### src/rtl/unit_mul_cdb_if.sv
// Issue, CDB-request and CDB-broadcast signals of the multiply unit / CDB arbiter.
// master drives issues and external requests; slave is the unit itself.
interface unit_mul_cdb_if;
    localparam int unsigned TAG_W  = 8;
    localparam int unsigned DATA_W = 32;
    localparam int unsigned PAY_W  = TAG_W + DATA_W;
    localparam int unsigned CDB_W  = PAY_W + 1;

    logic              issue;
    logic [TAG_W-1:0]  q1_in;
    logic [TAG_W-1:0]  q2_in;
    logic [DATA_W-1:0] v1_in;
    logic [DATA_W-1:0] v2_in;
    logic [TAG_W-1:0]  issue_tag;
    logic              all_busy;

    logic              alu_req;
    logic              div_req;
    logic              ls_req;
    logic [PAY_W-1:0]  alu_in;
    logic [PAY_W-1:0]  div_in;
    logic [PAY_W-1:0]  ls_in;
    logic              alu_grant;
    logic              div_grant;
    logic              ls_grant;

    logic              cdb_request;
    logic [PAY_W-1:0]  cdb_out;
    logic [CDB_W-1:0]  cdb;

    modport master (
        output issue, q1_in, q2_in, v1_in, v2_in,
               alu_req, div_req, ls_req, alu_in, div_in, ls_in,
        input  issue_tag, all_busy, alu_grant, div_grant, ls_grant,
               cdb_request, cdb_out, cdb
    );

    modport slave (
        input  issue, q1_in, q2_in, v1_in, v2_in,
               alu_req, div_req, ls_req, alu_in, div_in, ls_in,
        output issue_tag, all_busy, alu_grant, div_grant, ls_grant,
               cdb_request, cdb_out, cdb
    );
endinterface

### src/rtl/unit_mul_cdb.sv
// Tomasulo multiply unit: reservation stations, one multi-cycle multiplier and the
// fixed-priority (div > mul > alu > ls) arbiter that drives the registered CDB.
module unit_mul_cdb #(
    parameter int unsigned NUM_RS     = 3,
    parameter int unsigned MUL_CYCLES = 4,
    parameter logic [4:0]  UNIT_ID    = 5'b01000
) (
    input  logic          clk,
    input  logic          rst,
    unit_mul_cdb_if.slave bus
);
    localparam int unsigned TAG_W  = 8;
    localparam int unsigned DATA_W = 32;
    localparam int unsigned IDX_W  = 3;
    localparam int unsigned CNT_W  = (MUL_CYCLES > 1) ? $clog2(MUL_CYCLES) : 1;

    typedef struct packed {
        logic [TAG_W-1:0]  tag;
        logic [DATA_W-1:0] data;
    } cdb_pay_t;

    typedef enum logic [1:0] {
        MUL_IDLE = 2'd0,
        MUL_BUSY = 2'd1,
        MUL_DONE = 2'd2
    } mul_state_e;

    logic [NUM_RS-1:0] busy_q, busy_d;
    logic [NUM_RS-1:0] disp_q, disp_d;
    logic [NUM_RS-1:0] ready;
    logic [TAG_W-1:0]  q1_q [NUM_RS];
    logic [TAG_W-1:0]  q1_d [NUM_RS];
    logic [TAG_W-1:0]  q2_q [NUM_RS];
    logic [TAG_W-1:0]  q2_d [NUM_RS];
    logic [DATA_W-1:0] v1_q [NUM_RS];
    logic [DATA_W-1:0] v1_d [NUM_RS];
    logic [DATA_W-1:0] v2_q [NUM_RS];
    logic [DATA_W-1:0] v2_d [NUM_RS];

    mul_state_e        mst_q, mst_d;
    logic [CNT_W-1:0]  cnt_q, cnt_d;
    logic [DATA_W-1:0] opa_q, opa_d;
    logic [DATA_W-1:0] opb_q, opb_d;
    logic [IDX_W-1:0]  midx_q, midx_d;
    cdb_pay_t          res_q, res_d;

    logic              cdb_vld_q, cdb_vld_d;
    cdb_pay_t          cdb_pay_q, cdb_pay_d;

    logic              free_found, rdy_found;
    logic [IDX_W-1:0]  free_idx, rdy_idx;
    logic              issue_go, start_go;
    logic              mul_req;
    logic              div_win, mul_win, alu_win, ls_win;
    logic [DATA_W-1:0] product;

    // A station is ready once both operands are resolved and it has not been sent to the multiplier.
    always_comb begin
        for (int i = 0; i < int'(NUM_RS); i++) begin
            ready[i] = busy_q[i] && !disp_q[i] && (q1_q[i] == '0) && (q2_q[i] == '0);
        end
    end

    // Lowest-index free station for allocation and lowest-index ready station for dispatch.
    always_comb begin
        free_found = 1'b0;
        free_idx   = '0;
        rdy_found  = 1'b0;
        rdy_idx    = '0;
        for (int i = 0; i < int'(NUM_RS); i++) begin
            if (!busy_q[i] && !free_found) begin
                free_found = 1'b1;
                free_idx   = IDX_W'(i);
            end
            if (ready[i] && !rdy_found) begin
                rdy_found = 1'b1;
                rdy_idx   = IDX_W'(i);
            end
        end
    end

    assign issue_go = bus.issue && free_found;
    assign start_go = (mst_q == MUL_IDLE) && rdy_found;
    assign mul_req  = (mst_q == MUL_DONE);
    assign product  = opa_q * opb_q;

    assign div_win  = bus.div_req;
    assign mul_win  = !bus.div_req && mul_req;
    assign alu_win  = !bus.div_req && !mul_req && bus.alu_req;
    assign ls_win   = !bus.div_req && !mul_req && !bus.alu_req && bus.ls_req;

    // Next-state for stations, multiplier FSM and CDB register.
    always_comb begin
        busy_d    = busy_q;
        disp_d    = disp_q;
        q1_d      = q1_q;
        q2_d      = q2_q;
        v1_d      = v1_q;
        v2_d      = v2_q;
        mst_d     = mst_q;
        cnt_d     = cnt_q;
        opa_d     = opa_q;
        opb_d     = opb_q;
        midx_d    = midx_q;
        res_d     = res_q;
        cdb_vld_d = 1'b0;
        cdb_pay_d = '0;

        for (int i = 0; i < int'(NUM_RS); i++) begin
            if (cdb_vld_q && busy_q[i]) begin
                if ((q1_q[i] != '0) && (q1_q[i] == cdb_pay_q.tag)) begin
                    q1_d[i] = '0;
                    v1_d[i] = cdb_pay_q.data;
                end
                if ((q2_q[i] != '0) && (q2_q[i] == cdb_pay_q.tag)) begin
                    q2_d[i] = '0;
                    v2_d[i] = cdb_pay_q.data;
                end
                if (cdb_pay_q.tag == {UNIT_ID, IDX_W'(i)}) begin
                    busy_d[i] = 1'b0;
                    disp_d[i] = 1'b0;
                end
            end

            // An operand broadcast on the issue edge wins over the stale value presented with the issue.
            if (issue_go && (free_idx == IDX_W'(i))) begin
                busy_d[i] = 1'b1;
                disp_d[i] = 1'b0;
                q1_d[i]   = bus.q1_in;
                v1_d[i]   = bus.v1_in;
                q2_d[i]   = bus.q2_in;
                v2_d[i]   = bus.v2_in;
                if (cdb_vld_q && (bus.q1_in != '0) && (bus.q1_in == cdb_pay_q.tag)) begin
                    q1_d[i] = '0;
                    v1_d[i] = cdb_pay_q.data;
                end
                if (cdb_vld_q && (bus.q2_in != '0) && (bus.q2_in == cdb_pay_q.tag)) begin
                    q2_d[i] = '0;
                    v2_d[i] = cdb_pay_q.data;
                end
            end

            if (start_go && (rdy_idx == IDX_W'(i))) begin
                disp_d[i] = 1'b1;
                opa_d     = v1_q[i];
                opb_d     = v2_q[i];
            end
        end

        case (mst_q)
            MUL_IDLE: begin
                if (start_go) begin
                    mst_d  = MUL_BUSY;
                    cnt_d  = CNT_W'(MUL_CYCLES - 1);
                    midx_d = rdy_idx;
                end
            end
            MUL_BUSY: begin
                if (cnt_q == '0) begin
                    mst_d      = MUL_DONE;
                    res_d.tag  = {UNIT_ID, midx_q};
                    res_d.data = product;
                end else begin
                    cnt_d = cnt_q - CNT_W'(1);
                end
            end
            MUL_DONE: begin
                if (mul_win) begin
                    mst_d = MUL_IDLE;
                    res_d = '0;
                end
            end
            default: mst_d = MUL_IDLE;
        endcase

        if (div_win) begin
            cdb_vld_d = 1'b1;
            cdb_pay_d = bus.div_in;
        end else if (mul_win) begin
            cdb_vld_d = 1'b1;
            cdb_pay_d = res_q;
        end else if (alu_win) begin
            cdb_vld_d = 1'b1;
            cdb_pay_d = bus.alu_in;
        end else if (ls_win) begin
            cdb_vld_d = 1'b1;
            cdb_pay_d = bus.ls_in;
        end
    end

    always_ff @(posedge clk or negedge rst) begin
        if (!rst) begin
            busy_q <= '0;
            disp_q <= '0;
            for (int i = 0; i < int'(NUM_RS); i++) begin
                q1_q[i] <= '0;
                q2_q[i] <= '0;
                v1_q[i] <= '0;
                v2_q[i] <= '0;
            end
            mst_q     <= MUL_IDLE;
            cnt_q     <= '0;
            opa_q     <= '0;
            opb_q     <= '0;
            midx_q    <= '0;
            res_q     <= '0;
            cdb_vld_q <= 1'b0;
            cdb_pay_q <= '0;
        end else begin
            busy_q    <= busy_d;
            disp_q    <= disp_d;
            q1_q      <= q1_d;
            q2_q      <= q2_d;
            v1_q      <= v1_d;
            v2_q      <= v2_d;
            mst_q     <= mst_d;
            cnt_q     <= cnt_d;
            opa_q     <= opa_d;
            opb_q     <= opb_d;
            midx_q    <= midx_d;
            res_q     <= res_d;
            cdb_vld_q <= cdb_vld_d;
            cdb_pay_q <= cdb_pay_d;
        end
    end

    assign bus.issue_tag   = {UNIT_ID, free_idx};
    assign bus.all_busy    = !free_found;
    assign bus.cdb_request = mul_req;
    assign bus.cdb_out     = res_q;
    assign bus.cdb         = {cdb_vld_q, cdb_pay_q};

    // Grants mark the requester whose payload is being latched onto the CDB at the coming edge.
    assign bus.div_grant   = rst && div_win;
    assign bus.alu_grant   = rst && alu_win;
    assign bus.ls_grant    = rst && ls_win;
endmodule

### src/flat_wrapper.sv
// flat-port wrapper written by rule: the top's interface ports become plain ports
module unit_mul_cdb_flat 
#(
    parameter int unsigned NUM_RS     = 3,
    parameter int unsigned MUL_CYCLES = 4,
    parameter logic [4:0]  UNIT_ID    = 5'b01000
)
  (clk, rst, bus_issue, bus_q1_in, bus_q2_in, bus_v1_in, bus_v2_in, bus_alu_req, bus_div_req, bus_ls_req, bus_alu_in, bus_div_in, bus_ls_in, bus_issue_tag, bus_all_busy, bus_alu_grant, bus_div_grant, bus_ls_grant, bus_cdb_request, bus_cdb_out, bus_cdb);
  unit_mul_cdb_if bus_i ();
  input  logic clk;
  input  logic rst;
  input wire logic [$bits(bus_i.issue)-1:0] bus_issue;
  input wire logic [$bits(bus_i.q1_in)-1:0] bus_q1_in;
  input wire logic [$bits(bus_i.q2_in)-1:0] bus_q2_in;
  input wire logic [$bits(bus_i.v1_in)-1:0] bus_v1_in;
  input wire logic [$bits(bus_i.v2_in)-1:0] bus_v2_in;
  input wire logic [$bits(bus_i.alu_req)-1:0] bus_alu_req;
  input wire logic [$bits(bus_i.div_req)-1:0] bus_div_req;
  input wire logic [$bits(bus_i.ls_req)-1:0] bus_ls_req;
  input wire logic [$bits(bus_i.alu_in)-1:0] bus_alu_in;
  input wire logic [$bits(bus_i.div_in)-1:0] bus_div_in;
  input wire logic [$bits(bus_i.ls_in)-1:0] bus_ls_in;
  output wire logic [$bits(bus_i.issue_tag)-1:0] bus_issue_tag;
  output wire logic [$bits(bus_i.all_busy)-1:0] bus_all_busy;
  output wire logic [$bits(bus_i.alu_grant)-1:0] bus_alu_grant;
  output wire logic [$bits(bus_i.div_grant)-1:0] bus_div_grant;
  output wire logic [$bits(bus_i.ls_grant)-1:0] bus_ls_grant;
  output wire logic [$bits(bus_i.cdb_request)-1:0] bus_cdb_request;
  output wire logic [$bits(bus_i.cdb_out)-1:0] bus_cdb_out;
  output wire logic [$bits(bus_i.cdb)-1:0] bus_cdb;
  assign bus_i.issue = bus_issue;
  assign bus_i.q1_in = bus_q1_in;
  assign bus_i.q2_in = bus_q2_in;
  assign bus_i.v1_in = bus_v1_in;
  assign bus_i.v2_in = bus_v2_in;
  assign bus_i.alu_req = bus_alu_req;
  assign bus_i.div_req = bus_div_req;
  assign bus_i.ls_req = bus_ls_req;
  assign bus_i.alu_in = bus_alu_in;
  assign bus_i.div_in = bus_div_in;
  assign bus_i.ls_in = bus_ls_in;
  assign bus_issue_tag = bus_i.issue_tag;
  assign bus_all_busy = bus_i.all_busy;
  assign bus_alu_grant = bus_i.alu_grant;
  assign bus_div_grant = bus_i.div_grant;
  assign bus_ls_grant = bus_i.ls_grant;
  assign bus_cdb_request = bus_i.cdb_request;
  assign bus_cdb_out = bus_i.cdb_out;
  assign bus_cdb = bus_i.cdb;
  unit_mul_cdb #(.NUM_RS(NUM_RS), .MUL_CYCLES(MUL_CYCLES), .UNIT_ID(UNIT_ID)) u_core (.clk(clk), .rst(rst), .bus(bus_i));
endmodule
### config.mk
export PLATFORM = asap7
export DESIGN_NAME = unit_mul_cdb_flat
export DESIGN_NICKNAME = d
export VERILOG_FILES = /design/src/rtl/unit_mul_cdb_if.sv /design/src/rtl/unit_mul_cdb.sv /design/src/flat_wrapper.sv
export SDC_FILE = /design/constraint.sdc
export NUM_CORES = 2
export LEC_CHECK = 0
export ABC_AREA = 0
export BUFFER_PORTS_ARGS = -buffer_cell BUFx4_ASAP7_75t_R
export CORE_MARGIN = 1
export CORE_UTILIZATION = 55
export CORNER = WC
export DETAILED_ROUTE_END_ITERATION = 12
export HOLD_SLACK_MARGIN = 8.0
export PLACE_DENSITY = 0.79
export SLEW_MARGIN = 20
export SYNTH_ARGS = -nofsm -noshare
export SYNTH_HDL_FRONTEND = slang
export SYNTH_SLANG_ARGS = --single-unit
export TNS_END_PERCENT = 20
### constraint.sdc
# times in ps, capacitances in fF
create_clock -name clk -period 1590 [get_ports clk]
set_input_delay 79.5 -clock clk [delete_from_list [all_inputs] [get_ports clk]]
set_output_delay 79.5 -clock clk [all_outputs]
set_load 0.5 [all_outputs]
==> metrics.md <==
| Metric | Value |
|---|---|
| Antenna fix cells | 0 |
| Syn_area_per_cell | ~0.13 um^2 |
| Initial Utilization | between 50% and 60% |
| WS Path Type | flop to flop |
| Storage element area | roughly 150 um^2 |
| Crit Path Max Fanout | 10 |
| Max Cap Viol | 0 |
| Static Leak | approximately 6500 nW |
| Hold Path Class | input port to flop |
| Initial DRT Pass Iterations | 5 |
| Clk Latency, worst-skew pair | roughly 140 ps |
| Top delay family on crit path | adder cells |
| Nets | roughly 5300 |
| Die area | approximately 1100 um^2 |
| Initial DRC Count | between 1000 and 1500 |
| Vias in the first global route | between 30000 and 40000 |
| IO Port Bufs | between 200 and 300 |
| GR Overflow Total | 0 |
| Synth async-reset ratio | 100% |
| Max H-tree Level | 1 |
| CP Capture Type | flop |
| Clk slew on worst S/H paths | 27 ps |
| Clock Skew | approximately 17 ps |
| RR Startpoint | u_core.opa_q[18] |
| Slew margin rel. | between 10% and 20% |
| Run status | finished clean |
| Layout cell share with drive strength beyond 1 | between 20% and 30% |
| CTS buffer count | 22 |
| Arrival time worst endpoint | 1658 ps |
| Buf+Inv Stages, Crit Path | 5 |
| Cell Rows | about 110 |
| FMAX | 646 MHz |
| Vias per cell | roughly 7.7 |
| Hold Violations, Final | 0 |
| Final Critical Period | roughly 1500 ps |
| Top cell type's share of synthesized area | 28.6% |
| Post-Place Cells | 4807 |
| #FFs+latches synth | around 400 |
| CTS tree | done |
| Critical Path Most Common Cell | FAx1 |
| Total number of vias | 38400 |
| WL per Instance | 2.68 um |
| CTS sink count | between 300 and 400 |
| Count leader, synth | INVx1 |
| Clk buf depth | 3 |
| Max incr delay on CP | around 130 ps |
| Register area share after synthesis | between 20% and 30% |
| Commonest cells in the netlist | INVx1, NOR2x1, FAx1 |
| Netlist cell types | 39 |
| Dominant synthesized flop cell | DFFASRHQNx1 |
| Tot Pwr | about 0.0014 W |
| Pwr/cell area | about 2300 nW/um^2 |
| Multi-input gate area | approximately 310 um^2 |
| Slew Limit Fails | 0 |
| Ys Warns | 1 |
| Final setup viols | 0 |
| Fill count | around 4700 |
| P&R area growth vs syn | 12.5% |
| Max VDD drop | between 0.001 and 0.0015 V |
| DP HPWL | roughly 10000 um |
| Global-route wire length before repair | 20300 um |
| DIE HEIGHT | approximately 33 um |
| Synth area leader | DFFASRHQNx1 |
| Synth area leaders | DFFASRHQNx1, FAx1, NOR2x1 |
| Setup crit start kind | flop |
| Clock root buffer master | BUFx8 |
| WL final | about 13000 um |
| Crit-path cells | BUFx2, NOR2x1, FAx1, FAx1, INVx1, FAx1, FAx1, FAx1, INVx1, FAx1, INVx1, FAx1, INVx1, FAx1, XOR2x2, XNOR2x2, XNOR2x2, XNOR2x2, XNOR2x2, XNOR2x2, XNOR2x2, XNOR2x2, AO22x1 |
| Slew @ Worst Pin | approximately 270 ps |
| Mapped Area | about 520 um^2 |
| Total I/O pin count | 300 |
| Syn Inst Count | between 4000 and 5000 |
| Period utilization | a little over nine tenths |
| Layout Cells excl Fill | between 5000 and 6000 |
| Slowest cell on crit path | DFFASRHQNx1 |
| Routed Antenna Nets | 0 |
| GP Congestion | approximately 0.63 |
| Remaining DRCs | 0 |
| CORE AREA | just over 900 um^2 |
| Die width | ~33 um |
| CP Data Required Time | between 1500 and 2000 ps |
| Largest net degree at the start of global routing | between 70 and 80 |
| Worst setup path startpoint | u_core.opa_q[18] |
| Hold_sp | bus_q1_in[4] |
| Gr usage total | roughly 15% |
[final cells by class]
type / instances / area share (%)
tap: 283 / 1.41
inverter: 870 / 6.52
clock buffer: 30 / 1.39
clock inverter: 7 / 0.150
timing repair buffer: 573 / 9.16
sequential: 392 / 25.5
tie: 403 / 3.02
multi-input combinational: 2451 / 52.9
[flip-flops by register name, indices dropped and copies added (netlist names)]
signal / cells
u_core.midx_q: 2
u_core.bus.cdb: 40
u_core.cdb_vld_q: 1
u_core.q1_q: 24
u_core.opb_q: 32
u_core.v2_q: 96
u_core.mst_q: 2
u_core.opa_q: 32
u_core.busy_q: 3
u_core.v1_q: 96
u_core.bus.cdb_out: 35
u_core.q2_q: 24
u_core.cnt_q: 2
u_core.disp_q: 3
[stage by stage]
stage / setup TNS, ps / setup WS (ps) / hold slack [ps] / area [um^2] / util (%)
after global placement: 0 / 53.0 / 83.4 / 562 / 60.1
after CTS: 0 / 32.1 / 8.20 / 580 / 62.0
after detailed placement: 0 / 47.6 / 84.4 / 562 / 60.1
final: 0 / 43.0 / 14.7 / 584 / 62.4
after global routing: -1.54 / -1.54 / 8.02 / 584 / 62.4
after floorplan: 0 / 40.6 / 51.3 / 536 / -
[logic make-up (layout without fill, tap and decap cells)]
| group | after synthesis | in the layout | share of synthesized area [%] |
|---|---|---|---|
| AO/OA/AOI/OAI | 633 | 633 | 15.5 |
| XOR/XNOR | 274 | 274 | 8.48 |
| adder cells (fa/ha/maj) | 435 | 435 | 16.6 |
| buffers and inverters | 1187 | 1480 | 11.8 |
| flip-flops | 392 | 392 | 28.6 |
| other | 2 | 403 | 0.0169 |
| AND/OR/NAND/NOR | 1109 | 1109 | 18.9 |
[report_power, final]
group	switching (W)	internal (W)
Combinational	0.000408	0.000359
Clock	0.0000805	0.0000855
Sequential	0.0000773	0.000339
Total	0.000566	0.000784
[layout by cell type, fill, tap and decap left out, drive strengths merged, types with 4 or more instances in the layout]
cell / count
BUF: 603
AND2: 105
TIEHI: 393
OR2: 136
AND4: 25
AND3: 57
AO21: 123
OR5: 4
NAND2: 77
MAJ: 35
XNOR2: 184
OR4: 17
AOI21: 41
AO32: 23
AO222: 101
OAI22: 6
TIELO: 10
INV: 876
OA211: 67
NOR2: 622
XOR2: 90
AO221: 133
OR3: 60
OA21: 50
OAI21: 38
FA: 400
AND5: 6
AO22: 40
DFFASRHQN: 392
[worst register-to-register path, stage delays in order (launching register included)]
cell and delay [ps]:
DFFASRHQNx1 127, BUFx2 83, NOR2x1 48, FAx1 112
FAx1 92, INVx1 34, FAx1 97, FAx1 106
FAx1 94, INVx1 32, FAx1 71, INVx1 32
FAx1 88, INVx1 31, FAx1 37, XOR2x2 62
XNOR2x2 54, XNOR2x2 45, XNOR2x2 53, XNOR2x2 45
XNOR2x2 53, XNOR2x2 48, XNOR2x2 46, AO22x1 31
[path summary, 6_finish.rpt]
path | slack, ps | endpoint | depth (start not counted)
max | 43 | u_core.bus.cdb_out[31] | 23
min | 15 | u_core.q1_q[4] | 3
max reg2reg | 43 | u_core.bus.cdb_out[31] | 23
min reg2reg | 84 | u_core.bus.cdb_out[32] | 1
max in group asynchronous | 1127 | u_core.v2_q[28] | 6
min in group asynchronous | 19 | u_core.v1_q[73] | 4
[routing by layer]
| layer | vias up | GRT usage [%] | part of all wire (%) | routed length, um |
|---|---|---|---|---|
| M7 | - | 0 | 0 | 0 |
| M6 | 2 | 0 | 0 | 0 |
| M5 | 2 | 3.51 | 4.1 | 550 |
| M4 | 464 | 3.88 | 17 | 2280 |
| M3 | 3934 | 32.4 | 52 | 6980 |
| M2 | 21300 | 33.2 | 27 | 3640 |
| M1 | 12700 | - | - | - |
[timing repair]
item | CTS | global route
hold endpoints to repair | 290 | 18
endpoints found under the setup margin | 0 | 6
gates resized for setup | 0 | 0
hold buffers | 124 | 17
setup buffers | 0 | 16
No activity file was read; power rests on OpenSTA's default activity.
